==> src/rtl/ca_pkg.sv <==
// ca_pkg
// Shared constants and types for the elementary-CA scheduler and cell datapath.
//   HEIGHT, LOG_CELL_SIZE, CELL_SIZE : frame geometry shared with the datapath
//   NUM_RULES, IDX_W, BAND_LOG, RC_W : rule table depth and row-counter layout
//   rule_t, rule_idx_t              : Wolfram rule number and table index
//   seed_state_t                    : seed FSM states
//   DEFAULT_RULES                   : reset contents of both rule banks
package ca_pkg;

    localparam int HEIGHT        = 480;
    localparam int LOG_CELL_SIZE = 2;
    localparam int CELL_SIZE     = 1 << LOG_CELL_SIZE;
    localparam int NUM_RULES     = 8;
    localparam int IDX_W         = $clog2(NUM_RULES);
    localparam int BAND_LOG      = 8;
    localparam int RC_W          = BAND_LOG + IDX_W;

    typedef logic [7:0]       rule_t;
    typedef logic [IDX_W-1:0] rule_idx_t;

    typedef enum logic [1:0] {
        ST_SEED      = 2'd0,
        ST_RUN       = 2'd1,
        ST_SEED_PEND = 2'd2
    } seed_state_t;

    // Packed so entry i sits at [i]; entry 0 is the rightmost element.
    localparam logic [NUM_RULES-1:0][7:0] DEFAULT_RULES = {
        8'd102, 8'd105, 8'd146, 8'd90, 8'd73, 8'd22, 8'd110, 8'd30
    };

endpackage

==> src/rtl/ca_rule_scheduler_if.sv <==
// ca_rule_scheduler_if
// Bundles the line timing, host rule-write handshake and per-row control
// outputs of the CA scheduler.
//   master : line timing / host side (drives line_start, pix_y, auto_en,
//            seed_req, cfg_valid/addr/data)
//   slave  : the scheduler (drives cfg_ready and all row outputs)
interface ca_rule_scheduler_if;
    import ca_pkg::*;

    logic        line_start;
    logic [9:0]  pix_y;
    logic        auto_en;
    logic        seed_req;
    logic        cfg_valid;
    logic        cfg_ready;
    rule_idx_t   cfg_addr;
    rule_t       cfg_data;
    rule_t       rule;
    rule_idx_t   rule_idx;
    logic        copy_row;
    logic        load_row;
    logic        capture_row;
    logic        seed_active;
    logic        frame_tick;
    logic [7:0]  frame_count;

    modport master (
        output line_start, pix_y, auto_en, seed_req, cfg_valid, cfg_addr, cfg_data,
        input  cfg_ready, rule, rule_idx, copy_row, load_row, capture_row,
               seed_active, frame_tick, frame_count
    );

    modport slave (
        input  line_start, pix_y, auto_en, seed_req, cfg_valid, cfg_addr, cfg_data,
        output cfg_ready, rule, rule_idx, copy_row, load_row, capture_row,
               seed_active, frame_tick, frame_count
    );

endinterface

==> src/rtl/ca_rule_table.sv <==
// ca_rule_table
// Dual-bank rule register file. Host writes land in the shadow bank; the
// commit strobe copies the whole shadow bank into the active bank, which is
// the only bank the datapath ever reads.
//   clk, reset  : clock, async active-high reset (both banks -> defaults)
//   wr_en_i     : shadow write strobe
//   wr_addr_i   : shadow entry to write
//   wr_data_i   : rule number to write
//   commit_i    : copy shadow -> active
//   rd_idx_i    : active-bank read index
//   rd_rule_o   : active-bank read data
module ca_rule_table
    import ca_pkg::*;
(
    input  logic      clk,
    input  logic      reset,
    input  logic      wr_en_i,
    input  rule_idx_t wr_addr_i,
    input  rule_t     wr_data_i,
    input  logic      commit_i,
    input  rule_idx_t rd_idx_i,
    output rule_t     rd_rule_o
);

    logic [NUM_RULES-1:0][7:0] shadow_q;
    logic [NUM_RULES-1:0][7:0] active_q;

    // The scheduler never writes in a commit cycle; if both ever coincided the
    // active bank would take the pre-write shadow contents.
    always_ff @(posedge clk or posedge reset) begin
        if (reset) begin
            shadow_q <= DEFAULT_RULES;
            active_q <= DEFAULT_RULES;
        end else begin
            if (wr_en_i) begin
                shadow_q[wr_addr_i] <= wr_data_i;
            end
            if (commit_i) begin
                active_q <= shadow_q;
            end
        end
    end

    assign rd_rule_o = active_q[rd_idx_i];

endmodule

==> src/rtl/ca_rule_scheduler.sv <==
// ca_rule_scheduler
// Per-row sequencing for the elementary-CA datapath: picks the rule band for
// each cell row, flags seed/load/copy/capture rows, scrolls one cell row per
// frame when enabled, and commits host rule writes only at frame end.
//   clk, reset : pixel clock, async active-high reset
//   sched_if   : slave side of ca_rule_scheduler_if (line timing in, host
//                rule-write handshake, registered row outputs)
//
// Seed FSM
//   state        | meaning
//   ST_SEED      | row 0 uses the single-centre-cell seed; leaves at capture line
//   ST_RUN       | normal evolution; a seed request arms a reseed
//   ST_SEED_PEND | reseed armed; at frame end row_count clears and SEED resumes
module ca_rule_scheduler
    import ca_pkg::*;
(
    input  logic                 clk,
    input  logic                 reset,
    ca_rule_scheduler_if.slave   sched_if
);

    localparam logic [9:0]      HEIGHT_Y       = 10'(HEIGHT);
    localparam logic [9:0]      CELL_Y         = 10'(CELL_SIZE);
    localparam logic [RC_W-1:0] ROWS_PER_FRAME = RC_W'(HEIGHT >> LOG_CELL_SIZE);

    seed_state_t     state_q, state_d;
    logic [RC_W-1:0] row_count_q, row_count_d;
    rule_idx_t       rule_idx_q;
    logic            copy_q, copy_d;
    logic            load_q, load_d;
    logic            capture_q, capture_d;
    logic            seed_q, seed_d;
    logic            tick_q, tick_d;
    logic [7:0]      fcount_q, fcount_d;
    logic            ready_q;

    logic            line_start;
    logic            frame_end;
    logic            cfg_wr;
    rule_t           rule_rd;

    assign line_start = sched_if.line_start;
    assign frame_end  = line_start && (sched_if.pix_y == HEIGHT_Y);

    // Blocking writes in the commit cycle keeps shadow and commit disjoint.
    assign sched_if.cfg_ready = ready_q && !frame_end;
    assign cfg_wr             = sched_if.cfg_valid && sched_if.cfg_ready;

    always_ff @(posedge clk or posedge reset) begin
        if (reset) begin
            state_q     <= ST_SEED;
            row_count_q <= '0;
            rule_idx_q  <= '0;
            copy_q      <= 1'b0;
            load_q      <= 1'b0;
            capture_q   <= 1'b0;
            seed_q      <= 1'b1;
            tick_q      <= 1'b0;
            fcount_q    <= '0;
            ready_q     <= 1'b0;
        end else begin
            state_q     <= state_d;
            row_count_q <= row_count_d;
            rule_idx_q  <= row_count_d[RC_W-1:BAND_LOG];
            copy_q      <= copy_d;
            load_q      <= load_d;
            capture_q   <= capture_d;
            seed_q      <= seed_d;
            tick_q      <= tick_d;
            fcount_q    <= fcount_d;
            ready_q     <= 1'b1;
        end
    end

    always_comb begin
        state_d     = state_q;
        row_count_d = row_count_q;
        copy_d      = copy_q;
        load_d      = load_q;
        capture_d   = capture_q;
        seed_d      = seed_q;
        tick_d      = 1'b0;
        fcount_d    = fcount_q;

        if (line_start) begin
            // Blanking lines (pix_y > HEIGHT) fall through with all flags low.
            copy_d    = 1'b0;
            load_d    = 1'b0;
            capture_d = 1'b0;
            seed_d    = 1'b0;

            if (sched_if.pix_y < HEIGHT_Y) begin
                copy_d = (sched_if.pix_y[LOG_CELL_SIZE-1:0] != '0);
                if (sched_if.pix_y[LOG_CELL_SIZE-1:0] == '0) begin
                    row_count_d = row_count_q + RC_W'(1);
                end
            end

            if (sched_if.pix_y <= HEIGHT_Y) begin
                load_d    = (sched_if.pix_y == '0) && (state_q != ST_SEED);
                capture_d = (sched_if.pix_y == CELL_Y);
                seed_d    = (state_q == ST_SEED);
            end

            // Undo the frame's row advance, keeping one row of scroll if enabled.
            if (frame_end) begin
                tick_d      = 1'b1;
                fcount_d    = fcount_q + 8'd1;
                row_count_d = row_count_q + RC_W'(sched_if.auto_en) - ROWS_PER_FRAME;
            end
        end

        unique case (state_q)
            ST_SEED: begin
                if (line_start && (sched_if.pix_y == CELL_Y)) begin
                    state_d = ST_RUN;
                end
            end
            ST_RUN: begin
                if (sched_if.seed_req) begin
                    state_d = ST_SEED_PEND;
                end
            end
            ST_SEED_PEND: begin
                if (frame_end) begin
                    state_d     = ST_SEED;
                    row_count_d = '0;
                end
            end
            default: begin
                state_d = ST_SEED;
            end
        endcase
    end

    ca_rule_table u_rule_table (
        .clk       (clk),
        .reset     (reset),
        .wr_en_i   (cfg_wr),
        .wr_addr_i (sched_if.cfg_addr),
        .wr_data_i (sched_if.cfg_data),
        .commit_i  (frame_end),
        .rd_idx_i  (rule_idx_q),
        .rd_rule_o (rule_rd)
    );

    assign sched_if.rule        = rule_rd;
    assign sched_if.rule_idx    = rule_idx_q;
    assign sched_if.copy_row    = copy_q;
    assign sched_if.load_row    = load_q;
    assign sched_if.capture_row = capture_q;
    assign sched_if.seed_active = seed_q;
    assign sched_if.frame_tick  = tick_q;
    assign sched_if.frame_count = fcount_q;

endmodule
==> src/flat_wrapper.sv <==
// flat-port wrapper written by rule: the top's interface ports become plain ports
module ca_rule_scheduler_flat import ca_pkg::*;
  (clk, reset, sched_if_line_start, sched_if_pix_y, sched_if_auto_en, sched_if_seed_req, sched_if_cfg_valid, sched_if_cfg_addr, sched_if_cfg_data, sched_if_cfg_ready, sched_if_rule, sched_if_rule_idx, sched_if_copy_row, sched_if_load_row, sched_if_capture_row, sched_if_seed_active, sched_if_frame_tick, sched_if_frame_count);
  ca_rule_scheduler_if sched_if_i ();
  input  logic clk;
  input  logic reset;
  input wire logic [$bits(sched_if_i.line_start)-1:0] sched_if_line_start;
  input wire logic [$bits(sched_if_i.pix_y)-1:0] sched_if_pix_y;
  input wire logic [$bits(sched_if_i.auto_en)-1:0] sched_if_auto_en;
  input wire logic [$bits(sched_if_i.seed_req)-1:0] sched_if_seed_req;
  input wire logic [$bits(sched_if_i.cfg_valid)-1:0] sched_if_cfg_valid;
  input wire logic [$bits(sched_if_i.cfg_addr)-1:0] sched_if_cfg_addr;
  input wire logic [$bits(sched_if_i.cfg_data)-1:0] sched_if_cfg_data;
  output wire logic [$bits(sched_if_i.cfg_ready)-1:0] sched_if_cfg_ready;
  output wire logic [$bits(sched_if_i.rule)-1:0] sched_if_rule;
  output wire logic [$bits(sched_if_i.rule_idx)-1:0] sched_if_rule_idx;
  output wire logic [$bits(sched_if_i.copy_row)-1:0] sched_if_copy_row;
  output wire logic [$bits(sched_if_i.load_row)-1:0] sched_if_load_row;
  output wire logic [$bits(sched_if_i.capture_row)-1:0] sched_if_capture_row;
  output wire logic [$bits(sched_if_i.seed_active)-1:0] sched_if_seed_active;
  output wire logic [$bits(sched_if_i.frame_tick)-1:0] sched_if_frame_tick;
  output wire logic [$bits(sched_if_i.frame_count)-1:0] sched_if_frame_count;
  assign sched_if_i.line_start = sched_if_line_start;
  assign sched_if_i.pix_y = sched_if_pix_y;
  assign sched_if_i.auto_en = sched_if_auto_en;
  assign sched_if_i.seed_req = sched_if_seed_req;
  assign sched_if_i.cfg_valid = sched_if_cfg_valid;
  assign sched_if_i.cfg_addr = sched_if_cfg_addr;
  assign sched_if_i.cfg_data = sched_if_cfg_data;
  assign sched_if_cfg_ready = sched_if_i.cfg_ready;
  assign sched_if_rule = sched_if_i.rule;
  assign sched_if_rule_idx = sched_if_i.rule_idx;
  assign sched_if_copy_row = sched_if_i.copy_row;
  assign sched_if_load_row = sched_if_i.load_row;
  assign sched_if_capture_row = sched_if_i.capture_row;
  assign sched_if_seed_active = sched_if_i.seed_active;
  assign sched_if_frame_tick = sched_if_i.frame_tick;
  assign sched_if_frame_count = sched_if_i.frame_count;
  ca_rule_scheduler u_core (.clk(clk), .reset(reset), .sched_if(sched_if_i));
endmodule
==> config.mk <==
export PLATFORM = ihp-sg13g2
export DESIGN_NAME = ca_rule_scheduler_flat
export DESIGN_NICKNAME = d
export VERILOG_FILES = /design/src/rtl/ca_pkg.sv /design/src/rtl/ca_rule_scheduler_if.sv /design/src/rtl/ca_rule_table.sv /design/src/rtl/ca_rule_scheduler.sv /design/src/flat_wrapper.sv
export SDC_FILE = /design/constraint.sdc
export NUM_CORES = 1
export LEC_CHECK = 0
export BUFFER_PORTS_ARGS = -buffer_cell sg13g2_buf_4
export CORE_UTILIZATION = 25
export DETAILED_ROUTE_END_ITERATION = 8
export SLEW_MARGIN = 10
export SYNTH_ARGS = -nofsm -noshare
export SYNTH_HDL_FRONTEND = slang
export SYNTH_SLANG_ARGS = --single-unit
export TNS_END_PERCENT = 100
==> constraint.sdc <==
create_clock -name clk -period 9.65 [get_ports clk]
set_input_delay 1.93 -clock clk [delete_from_list [all_inputs] [get_ports clk]]
set_output_delay 1.93 -clock clk [all_outputs]
set_load 0.02 [all_outputs]
* After elaboration in Yosys (flattened, before gate mapping) *
Cells that the tools add are included.

storage, ports and cells
  register bits = 158
  bits in latches = 0
  RAM bits = 0
  bits in read-only memories = 0
  input bits = 27
  memories = 0

operators by class
  $add $sub $neg = 4
  multipliers = 0
  divide/modulo/power cells = 0
  $lt $le $gt $ge = 5
  equality and inequality tests = 7
  shift operators = 0
  mux-type cells = 21
  bitwise logic cells = 0
  reductions and logical operators = 14

operators by type and width
  operator               number
  $mux 11                6
  $bwmux 64              1
  $bmux 8 s3             1
  $demux 8 s3            1
  $mux 8                 2
  $add 11x1->11          1
  $add 11x1->11 const B  1
  $sub 11x7->11 const B  1
  $eq 10x3->1 const B    1
  $eq 10x9->1 const B    1
  $le 10x9->1 const B    1
  $logic_not 10->1       1
  $lt 10x9->1 const B    1
  $add 8x1->8 const B    1
  $lt 3x4->1 const B     2
  $logic_and 1x1->1      6
  $mux 1                 6
  $mux 2                 3
  $pmux 2 s3             1
  $logic_not 2->1        2
  $ne 2x2->1 const B     2
  $reduce_bool 2->1      2
  $ge 3x1->1 const B     1
  $reduce_and 3->1       1
  other kinds (5)        5

* Logic depth before layout (Yosys ltp) *
Gate-level depths: netlist (run 1).

  word-level depth = 7
  depth in mapped cells = 9

* Modules after synthesis *
A second synthesis (run 1) with hierarchy kept.

unflattened totals
  cell total of the unflattened synthesis = 523
  area, all modules = 12479.4 um^2

by module, submodules not included
  module             times used  cells each  area each (um^2)  sequential area each (um^2)
  ca_rule_table      1           379         9964.7            6270.6
  ca_rule_scheduler  1           144         2514.7            1322.7

* Worst setup path before layout (run 1) *
Ideal clock, no wire load.

  kind = in2out
  from = input sched_if_pix_y[5]
  to = output sched_if_cfg_ready
  arrival time = 2.757 ns
  setup slack = 4.963 ns
  stages on the path = 7
  buffers on the path = 4
  path through = and4_1 > buf_8 > nand4_1 > buf_8 > buf_16 > buf_4 > and2_1

on the way
  cells in the longest elaborated chain, start to end = 4

ends and longest elaborated chain
  what                line                     text
  start: declaration  flat_wrapper.sv:8        input wire logic [$bits(sched_if_i.pix_y)-1:0] sched_if_pix_y;
  $eq 10x9->1         ca_rule_scheduler.sv:43  assign frame_end = line_start && (sched_if.pix_y == HEIGHT_Y);
  $logic_and 1x1->1   ca_rule_scheduler.sv:43
  $logic_not 1->1     ca_rule_scheduler.sv:46  assign sched_if.cfg_ready = ready_q && !frame_end;
  $logic_and 1x1->1   ca_rule_scheduler.sv:46
  end: declaration    flat_wrapper.sv:14       output wire logic [$bits(sched_if_i.cfg_ready)-1:0] sched_if_cfg_ready;

Every way passes these cells.

* Worst setup path after layout (run 1) *
Same ends and word-level chain as after synthesis.

==> flow_metrics.py, run 1 <==
metrics = {
    "drt": {
        "vias_per_cell": 6.47,
        "drt-pass1-iter-count": 5,
        "wl_um": 21800,
        "wl_per_cell_um": 31.5,
        "drtIter0Drc": 182,
        "drc_errors": 0,
        "vias": 4470,
        "ant_nets": 0,
    },
    "layout": {
        "multi_input_area_um2": 4420,
        "syn2layout_area_growth_pct": 15.9,
        "ff_latch_area_um2": 7590,
        "n_fill_cell": 3247,
        "final_nets": 715,
        "diodes": 0,
        "drive_gt1_share_pct": 15.6,
    },
    "worst_setup_path": {
        "start_kind": "input port",
        "r2r-end": "u_core.u_rule_table.shadow_q[17]",
        "critPathKind": "in2out",
        "r2r_cells": 4,
        "worstReg2RegStart": "u_core.ready_q",
        "critPathMaxFanout": 8,
        "crit_start": "sched_if_pix_y[5]",
        "cp.required_ps": 7720,
        "cp-end-kind": "output pin",
        "endpoint": "sched_if_cfg_ready",
        "reg2reg_slack_ps": 8270,
        "crit_arrival_ps": 3240,
    },
    "run_status": {
        "status": "finished, violations left",
        "violations": "max-fanout violations",
    },
    "die": {
        "initial_core_util_pct": 25.4,
        "die_x_um": 261,
        "ios": 52,
        "num_rows": 59,
        "die-height_um": 261,
        "nWellTaps": 0,
        "dieArea_um2": 68400,
        "core_area_um2": 50400,
    },
    "timing": {
        "final.setup.tns_ps": 0,
        "tightestPinTransition_ps": 740,
        "fmax_ghz": 0.194,
        "rsz0062_at_grt": "no",
        "hold_violations": 0,
        "drv_fanout": 1,
        "clock-skew-final_ps": 9.73,
        "report.final.setup_viol": 0,
        "period_needed_ps": 5170,
        "post-route-period-util_pct": 53.5,
        "slew_headroom_pct": 70.5,
        "maxSlewViolCount": 0,
        "finalWorstSetupSlack_ps": 4480,
    },
    "logic_synthesis": {
        "yosysMostFrequentCell": "dfrbpq_1",
        "syn_area_um2": 12800,
        "synth_top_cell_area_share_pct": 59.2,
        "avgSynthCellArea_um2": 22.3,
        "ys_seq_elements": 155,
        "synth.net_count": 603,
        "synthTopCellsByCount": "155 x dfrbpq_1, 85 x mux2_1, 57 x o21ai_1",
        "syn_inst": 576,
        "synthFlopType": "dfrbpq_1",
        "synth_cell_types": 35,
        "synthTopCellsByArea": "dfrbpq_1 59%, mux2_1 12%, mux4_1 4.5%",
        "synth_largest_area_cell": "dfrbpq_1",
        "synth.yosys.seq_area_share_pct": 59.2,
        "yosysWarnings": 1,
    },
    "flow_run": {
        "max_cap_viol_count": 0,
    },
    "clock_network": {
        "cts_resized": 0,
        "cts_setup_buffers": 0,
        "cts.sinks": 155,
        "cts_buffer_depth": 3,
        "cts_max_level": 5,
        "clk_pin_slew_ps": 30,
        "cts_root_buf": "buf_8",
        "numCtsBuffers": 49,
        "ctsHoldBuffers": 0,
        "clk_latency_ps": 370,
        "cts_tree": "built",
    },
    "power_and_ir_drop": {
        "ir_drop_uv": 898,
        "powerDensity_nw_per_um2": 121,
        "p_leak_nw": 2330,
    },
    "min_path": {
        "min_path_cells": 2,
        "hold_class": "reg2reg",
    },
    "placed_design": {
        "pre_cts_ws_ps": 4440,
        "gp_congestion": 0.467,
        "dp_hpwl_um": 16200,
        "io_buffers": 51,
    },
    "global_routing": {
        "antenna_found_initial": 0,
        "grt_max_degree": 17,
        "grt_pass1_vias": 4990,
        "track_usage_pct": 4.28,
        "gr-total-overflow": 0,
        "grt_pass1_wl_um": 33800,
    },
}
## kinds of logic after synthesis
family                    after synthesis  synth area share, %
and+or+nand+nor                       153                 10.8
xor gates and xnor gates               12                 1.36
DFF                                   155                 59.2
AOI/OAI and AO/OA                      81                 5.84
other                                   1               0.0566
muxes                                 100                 16.5
buffers and inverters                  74                 6.26
## flip-flops by register name, indices dropped and copies added (netlist names)
register / cells
u_core.u_rule_table.active_q: 64
u_core.u_rule_table.shadow_q: 64
u_core.row_count_q: 11
u_core.sched_if.frame_count: 8
u_core.state_q: 2
u_core.ready_q: 1
u_core.sched_if.capture_row: 1
u_core.sched_if.copy_row: 1
u_core.sched_if.frame_tick: 1
u_core.sched_if.load_row: 1
u_core.sched_if.seed_active: 1
## cell type report
cell class	count	share of cell area [%]
clock buffer	49	10.1
tie	1	0.0489
inverter	32	1.26
timing repair buffer	103	7.52
sequential	155	51.1
multi-input combinational	346	29.7
clock inverter	5	0.183
## report_power, final
part	internal (W)	switching [W]
registers	0.000952	0.0000267
logic	0.0000612	0.0000504
clock network	0.000493	0.000214
## layout by cell type, fill, tap and decap left out, drive strengths merged
| cell | netlist | routed |
|---|---|---|
| a21o | 2 | 2 |
| a21oi | 18 | 18 |
| a22oi | 4 | 4 |
| and2 | 6 | 6 |
| and3 | 1 | 1 |
| and4 | 6 | 6 |
| buf | 42 | 152 |
| dfrbpq | 155 | 155 |
| inv | 32 | 37 |
| mux2 | 85 | 85 |
| mux4 | 15 | 15 |
| nand2 | 55 | 55 |
| nand2b | 6 | 6 |
| nand3 | 8 | 8 |
| nand3b | 1 | 1 |
| nand4 | 14 | 14 |
| nor2 | 27 | 27 |
| nor2b | 7 | 7 |
| nor3 | 10 | 10 |
| nor4 | 7 | 7 |
| o21ai | 57 | 57 |
| or2 | 1 | 1 |
| or3 | 3 | 3 |
| or4 | 1 | 1 |
| tiehi | 1 | 1 |
| xnor2 | 11 | 11 |
| xor2 | 1 | 1 |
## metrics by stage
| stage | utilization (%) | instance area (um2) | power [W] | hold WS (ps) | std cells |
|---|---|---|---|---|---|
| 4_1_cts | 29.5 | 14900 | 0.00181 | 280 | 691 |
| 6_report | 29.5 | 14900 | 0.00180 | 276 | 691 |
| 3_5_place_dp | 26.4 | 13300 | 0.00110 | 273 | 637 |
| 2_1_floorplan | - | 12800 | 0.00107 | 262 | 576 |
| 5_1_grt | 29.5 | 14900 | 0.00185 | 287 | 691 |
| 3_3_place_gp | 26.4 | 13300 | 0.00109 | 269 | 637 |
## per-layer routing
metal   vias to the layer above  GRT usage (%)  wire length, um
Metal1                     2367              -                -
Metal2                     2061           9.76            11200
Metal3                       42           7.55            10400
Metal4                        0              0              162
Metal5                        -              0                0
## critical path, cell delays in order
cell     delay (ps)
buf_4            70
and4_1          270
nand4_1         650
and2_1          220
buf_4            90
## worst min path at each step
stage / end / slack, ps / startpoint
after floorplan: u_core.u_rule_table.shadow_q[18] / 260 / u_core.u_rule_table.shadow_q[18]
after global placement: u_core.u_rule_table.active_q[57] / 270 / u_core.u_rule_table.shadow_q[57]
after detailed placement: u_core.u_rule_table.active_q[57] / 270 / u_core.u_rule_table.shadow_q[57]
after CTS: u_core.u_rule_table.active_q[10] / 280 / u_core.u_rule_table.shadow_q[10]
after global routing: u_core.u_rule_table.active_q[10] / 290 / u_core.u_rule_table.shadow_q[10]
final: u_core.u_rule_table.active_q[6] / 280 / u_core.u_rule_table.shadow_q[6]
Power figures use the tool's default switching activity.
==> run 2, diff against run 1 <==
- clock period: 9.65 -> 5.4 ns (I/O delays scaled with it)
==> run 2 against run 1 <==
- the flow still finishes with violations (max-fanout violations)
- largest cell class unchanged
- sequential share of layout area decreased by 0.17 points
- critical path type is now reg2out
- combinational power increased by 78%
- worst setup slack got worse by 2200 ps
- global-route usage increased by 0.13 points
- highest routed layer is now Metal5
- clock power increased by 79%
- design area increased by 0.34%
- first-iteration DRC count decreased by 17%
- sequential power increased by 79%
- critical endpoint is now sched_if_rule[1]
- via count increased by 1.5%
==> flow_metrics.py, run 2 (synthesized netlist as in run 1, its figures left out) <==
metrics = {
    "drt": {
        "drc_errors": 0,
        "drtIter0Drc": 151,
        "drt-pass1-iter-count": 4,
        "ant_nets": 0,
        "vias_per_cell": 6.50,
        "vias": 4538,
        "wl_per_cell_um": 32.5,
        "wl_um": 22700,
    },
    "global_routing": {
        "gr-total-overflow": 0,
        "antenna_found_initial": 0,
        "grt_pass1_vias": 4858,
        "grt_max_degree": 17,
        "track_usage_pct": 4.41,
        "grt_pass1_wl_um": 34700,
    },
    "worst_setup_path": {
        "critPathMaxFanout": 8,
        "crit_start": "u_core.row_count_q[8]",
        "crit_arrival_ps": 2080,
        "endpoint": "sched_if_rule[1]",
        "cp.required_ps": 4320,
        "worstReg2RegStart": "u_core.ready_q",
        "reg2reg_slack_ps": 4010,
        "critPathKind": "reg2out",
        "r2r-end": "u_core.u_rule_table.shadow_q[19]",
        "r2r_cells": 4,
        "start_kind": "flip-flop",
        "cp-end-kind": "output pin",
    },
    "timing": {
        "period_needed_ps": 3160,
        "final.setup.tns_ps": 0,
        "post-route-period-util_pct": 58.6,
        "clock-skew-final_ps": 4.21,
        "report.final.setup_viol": 0,
        "hold_violations": 0,
        "rsz0062_at_grt": "no",
        "drv_fanout": 1,
        "slew_headroom_pct": 77.4,
        "tightestPinTransition_ps": 566,
        "maxSlewViolCount": 0,
        "fmax_ghz": 0.316,
    },
    "clock_network": {
        "cts_root_buf": "buf_8",
        "clk_latency_ps": 370,
        "cts_max_level": 5,
        "ctsHoldBuffers": 0,
        "cts_setup_buffers": 0,
        "cts.sinks": 155,
        "cts_tree": "built",
        "numCtsBuffers": 49,
        "cts_resized": 0,
        "clk_pin_slew_ps": 20,
        "cts_buffer_depth": 3,
    },
    "power_and_ir_drop": {
        "power.total_w": 0.00322,
        "ir_drop_uv": 2960,
        "powerDensity_nw_per_um2": 216,
        "p_leak_nw": 2330,
    },
    "placed_design": {
        "place_area_um2": 13400,
        "io_buffers": 51,
        "gp_congestion": 0.474,
        "dp_hpwl_um": 16700,
    },
    "die": {
        "core_area_um2": 50400,
        "nWellTaps": 0,
        "ios": 52,
        "initial_core_util_pct": 25.4,
        "die_x_um": 261,
        "dieArea_um2": 68400,
        "die-height_um": 261,
        "num_rows": 59,
    },
    "min_path": {
        "hold_class": "reg2reg",
    },
    "layout": {
        "final_cell_mix": "155 x dfrbpq_1, 85 x mux2_1, 59 x buf_1, 57 x o21ai_1, 55 x nand2_1",
        "largestRegisters": "u_core.u_rule_table.active_q (64), u_core.u_rule_table.shadow_q (64), u_core.row_count_q (11)",
        "diodes": 0,
        "n_fill_cell": 3219,
        "final_common_cell": "dfrbpq_1",
        "drive_gt1_share_pct": 15.5,
        "final_nets": 722,
        "multi_input_area_um2": 4420,
        "stdcell_area_um2": 14900,
        "ff_latch_area_um2": 7590,
        "syn2layout_area_growth_pct": 16.3,
    },
    "flow_run": {
        "max_cap_viol_count": 0,
    },
    "run_status": {
        "status": "finished, violations left",
        "violations": "max-fanout violations",
    },
}
==> run 2: per-stage QoR <==
step | setup WS, ps | instances | hold slack (ps) | utilization, %
after floorplan | 1470 | 576 | 262 | -
after global placement | 2330 | 644 | 271 | 26.5
after detailed placement | 2320 | 644 | 275 | 26.5
after CTS | 2210 | 698 | 278 | 29.6
after global routing | 2100 | 698 | 294 | 29.6
final | 2240 | 698 | 280 | 29.6
==> run 2: final cells by class <==
type / count / share of cell area (%)
sequential: 155 / 50.9
multi-input combinational: 346 / 29.6
clock buffer: 49 / 10.1
timing repair buffer: 110 / 7.84
inverter: 32 / 1.25
clock inverter: 5 / 0.183
tie: 1 / 0.0487
==> run 2: worst min path at each step <==
stage,from,to,slack (ps),cells past startpoint
final,u_core.u_rule_table.shadow_q[36],u_core.u_rule_table.shadow_q[36],280,2
after global routing,u_core.u_rule_table.shadow_q[54],u_core.u_rule_table.shadow_q[54],290,2
after floorplan,u_core.u_rule_table.shadow_q[18],u_core.u_rule_table.shadow_q[18],260,2
after detailed placement,u_core.u_rule_table.shadow_q[53],u_core.u_rule_table.shadow_q[53],280,2
after CTS,u_core.u_rule_table.shadow_q[46],u_core.u_rule_table.active_q[46],280,2
after global placement,u_core.u_rule_table.shadow_q[19],u_core.u_rule_table.shadow_q[19],270,2
==> run 2: critical path: stages (launching register included) <==
cell and delay (ps):
dfrbpq_1 270, buf_1 290, buf_1 290, buf_1 260, mux4_1 300, a21oi_1 150, buf_4 150
==> run 2: metal layers <==
metal   wire length (um)  global-route usage (%)
Metal2             11800                    10.2
Metal3             10800                    7.66
Metal4               151                       0
Metal5                 4                       0
==> run 2: report_power, final <==
part,internal (W),total [W],switching [W]
Clock,0.000880,0.00127,0.000385
Combinational,0.000109,0.000199,0.0000891
Sequential,0.00170,0.00175,0.0000512
Total,0.00269,0.00322,0.000525
==> run 3, diff against run 2 <==
- clock period: 5.4 -> 3.2 ns (I/O delays scaled with it)
==> run 3 against run 2 <==
- the run still ends with max-fanout violations unresolved
- core utilization about the same
- clock skew up 5.0 ps
- total power up 69%
- via count up 0.24%
- sequential share of layout area about the same
- routed wire length up 1.2%
- clock-buffer cell count unchanged
- sequential power up 69%
- critical endpoint is now sched_if_cfg_ready
==> flow_metrics.py, run 3 (synthesized netlist as in run 1, its figures left out) <==
metrics = {
    "global_routing": {
        "antenna_found_initial": 0,
        "grt_pass1_wl_um": 35700,
        "track_usage_pct": 4.53,
        "gr-total-overflow": 0,
        "grt_pass1_vias": 4944,
        "grt_max_degree": 17,
    },
    "worst_setup_path": {
        "cp-end-kind": "output pin",
        "critPathMaxFanout": 8,
        "crit_arrival_ps": 1780,
        "critPathKind": "in2out",
        "start_kind": "input port",
        "cp.required_ps": 2560,
    },
    "layout": {
        "final_common_cell": "dfrbpq_1",
        "final_cell_mix": "155 x dfrbpq_1, 85 x mux2_1, 58 x buf_1, 57 x o21ai_1, 55 x nand2_1",
        "syn2layout_area_growth_pct": 16.3,
        "diodes": 0,
        "drive_gt1_share_pct": 15.8,
        "post-route-util_pct": 29.6,
        "final_cells": 698,
        "largestRegisters": "u_core.u_rule_table.active_q (64), u_core.u_rule_table.shadow_q (64), u_core.row_count_q (11)",
        "final_nets": 722,
        "stdcell_area_um2": 14900,
    },
    "power_and_ir_drop": {
        "powerDensity_nw_per_um2": 364,
        "p_leak_nw": 2330,
        "ir_drop_uv": 2920,
    },
    "timing": {
        "final.setup.tns_ps": 0,
        "report.final.setup_viol": 0,
        "maxSlewViolCount": 0,
        "clock-skew-final_ps": 9.24,
        "hold_violations": 0,
        "fmax_ghz": 0.412,
        "drv_fanout": 1,
        "whs_ps": 277,
        "rsz0062_at_grt": "no",
        "period_needed_ps": 2420,
        "post-route-period-util_pct": 75.8,
        "slew_headroom_pct": 70.0,
        "tightestPinTransition_ps": 751,
    },
    "drt": {
        "drc_errors": 0,
        "drtIter0Drc": 216,
        "wl_per_cell_um": 32.9,
        "vias": 4549,
        "vias_per_cell": 6.52,
        "drt-pass1-iter-count": 4,
        "wl_um": 23000,
        "ant_nets": 0,
    },
    "die": {
        "ios": 52,
        "die_x_um": 261,
        "nWellTaps": 0,
        "core_area_um2": 50400,
        "die-height_um": 261,
        "dieArea_um2": 68400,
        "initial_core_util_pct": 25.4,
        "num_rows": 59,
    },
    "placed_design": {
        "dp_hpwl_um": 17200,
        "place_area_um2": 13400,
        "dp_cells": 644,
        "gp_congestion": 0.470,
        "io_buffers": 51,
    },
    "clock_network": {
        "clk_pin_slew_ps": 20,
        "cts_setup_buffers": 0,
        "clk_latency_ps": 370,
        "cts_resized": 0,
        "cts.sinks": 155,
        "cts_tree": "built",
        "cts_buffer_depth": 3,
        "ctsHoldBuffers": 0,
        "cts_root_buf": "buf_8",
        "cts_max_level": 5,
        "numCtsBuffers": 49,
    },
    "min_path": {
        "hold_class": "reg2reg",
    },
    "run_status": {
        "violations": "max-fanout violations",
        "status": "finished, violations left",
    },
    "flow_run": {
        "max_cap_viol_count": 0,
    },
}
run 3: cell count changes in the layout (fill, tap and decap cells not counted):
cell,delta
buf_1,-1
buf_2,+1
inv_1,-1
inv_2,+1
run 3: worst max-delay path, stage by stage:
cell and delay, ps:
buf_4 70, and4_1 270, nand4_1 480, and2_1 220, buf_4 100
run 3: worst paths after layout:
| path | to | start | slack (ps) | depth (start not counted) |
|---|---|---|---|---|
| max | sched_if_cfg_ready | sched_if_pix_y[5] | 780 | 5 |
| min | u_core.sched_if.frame_count[7] | u_core.sched_if.frame_count[7] | 280 | 1 |
| max reg2reg | u_core.u_rule_table.shadow_q[17] | u_core.ready_q | 1680 | 4 |
| min reg2reg | u_core.sched_if.frame_count[7] | u_core.sched_if.frame_count[7] | 280 | 1 |
| max in group asynchronous | u_core.u_rule_table.shadow_q[10] | reset | 1880 | 5 |
| min in group asynchronous | u_core.u_rule_table.shadow_q[27] | reset | 550 | 2 |
run 3: power breakdown:
group          internal, W  total [W]  switching (W)
Combinational     0.000185   0.000334       0.000149
Clock              0.00149    0.00214       0.000648
Sequential         0.00287    0.00296      0.0000905
run 3: final cells by class:
cell class                 count  area, um2
multi-input combinational    346       4420
timing repair buffer         110       1170
clock buffer                  49       1500
tie                            1       7.26
clock inverter                 5       27.2
fill                        3239      35500
inverter                      32        189
sequential                   155       7590
run 3: layer usage:
metal / vias to the layer above / wire, um / GRT usage, % / part of all wire, %
Metal2: 2133 / 12000 / 10.6 / 52
Metal3: 32 / 10800 / 7.83 / 47
Metal4: 0 / 113 / 0 / 0.49
Metal5: - / 0 / 0 / 0
Metal1: 2384 / - / - / -
run 3: stage by stage:
stage | power (W) | setup slack [ps]
global placement | 0.00331 | 746
global route | 0.00560 | 579
CTS | 0.00546 | 725
detailed placement | 0.00332 | 662
floorplan | 0.00320 | 1010
finish | 0.00543 | 775
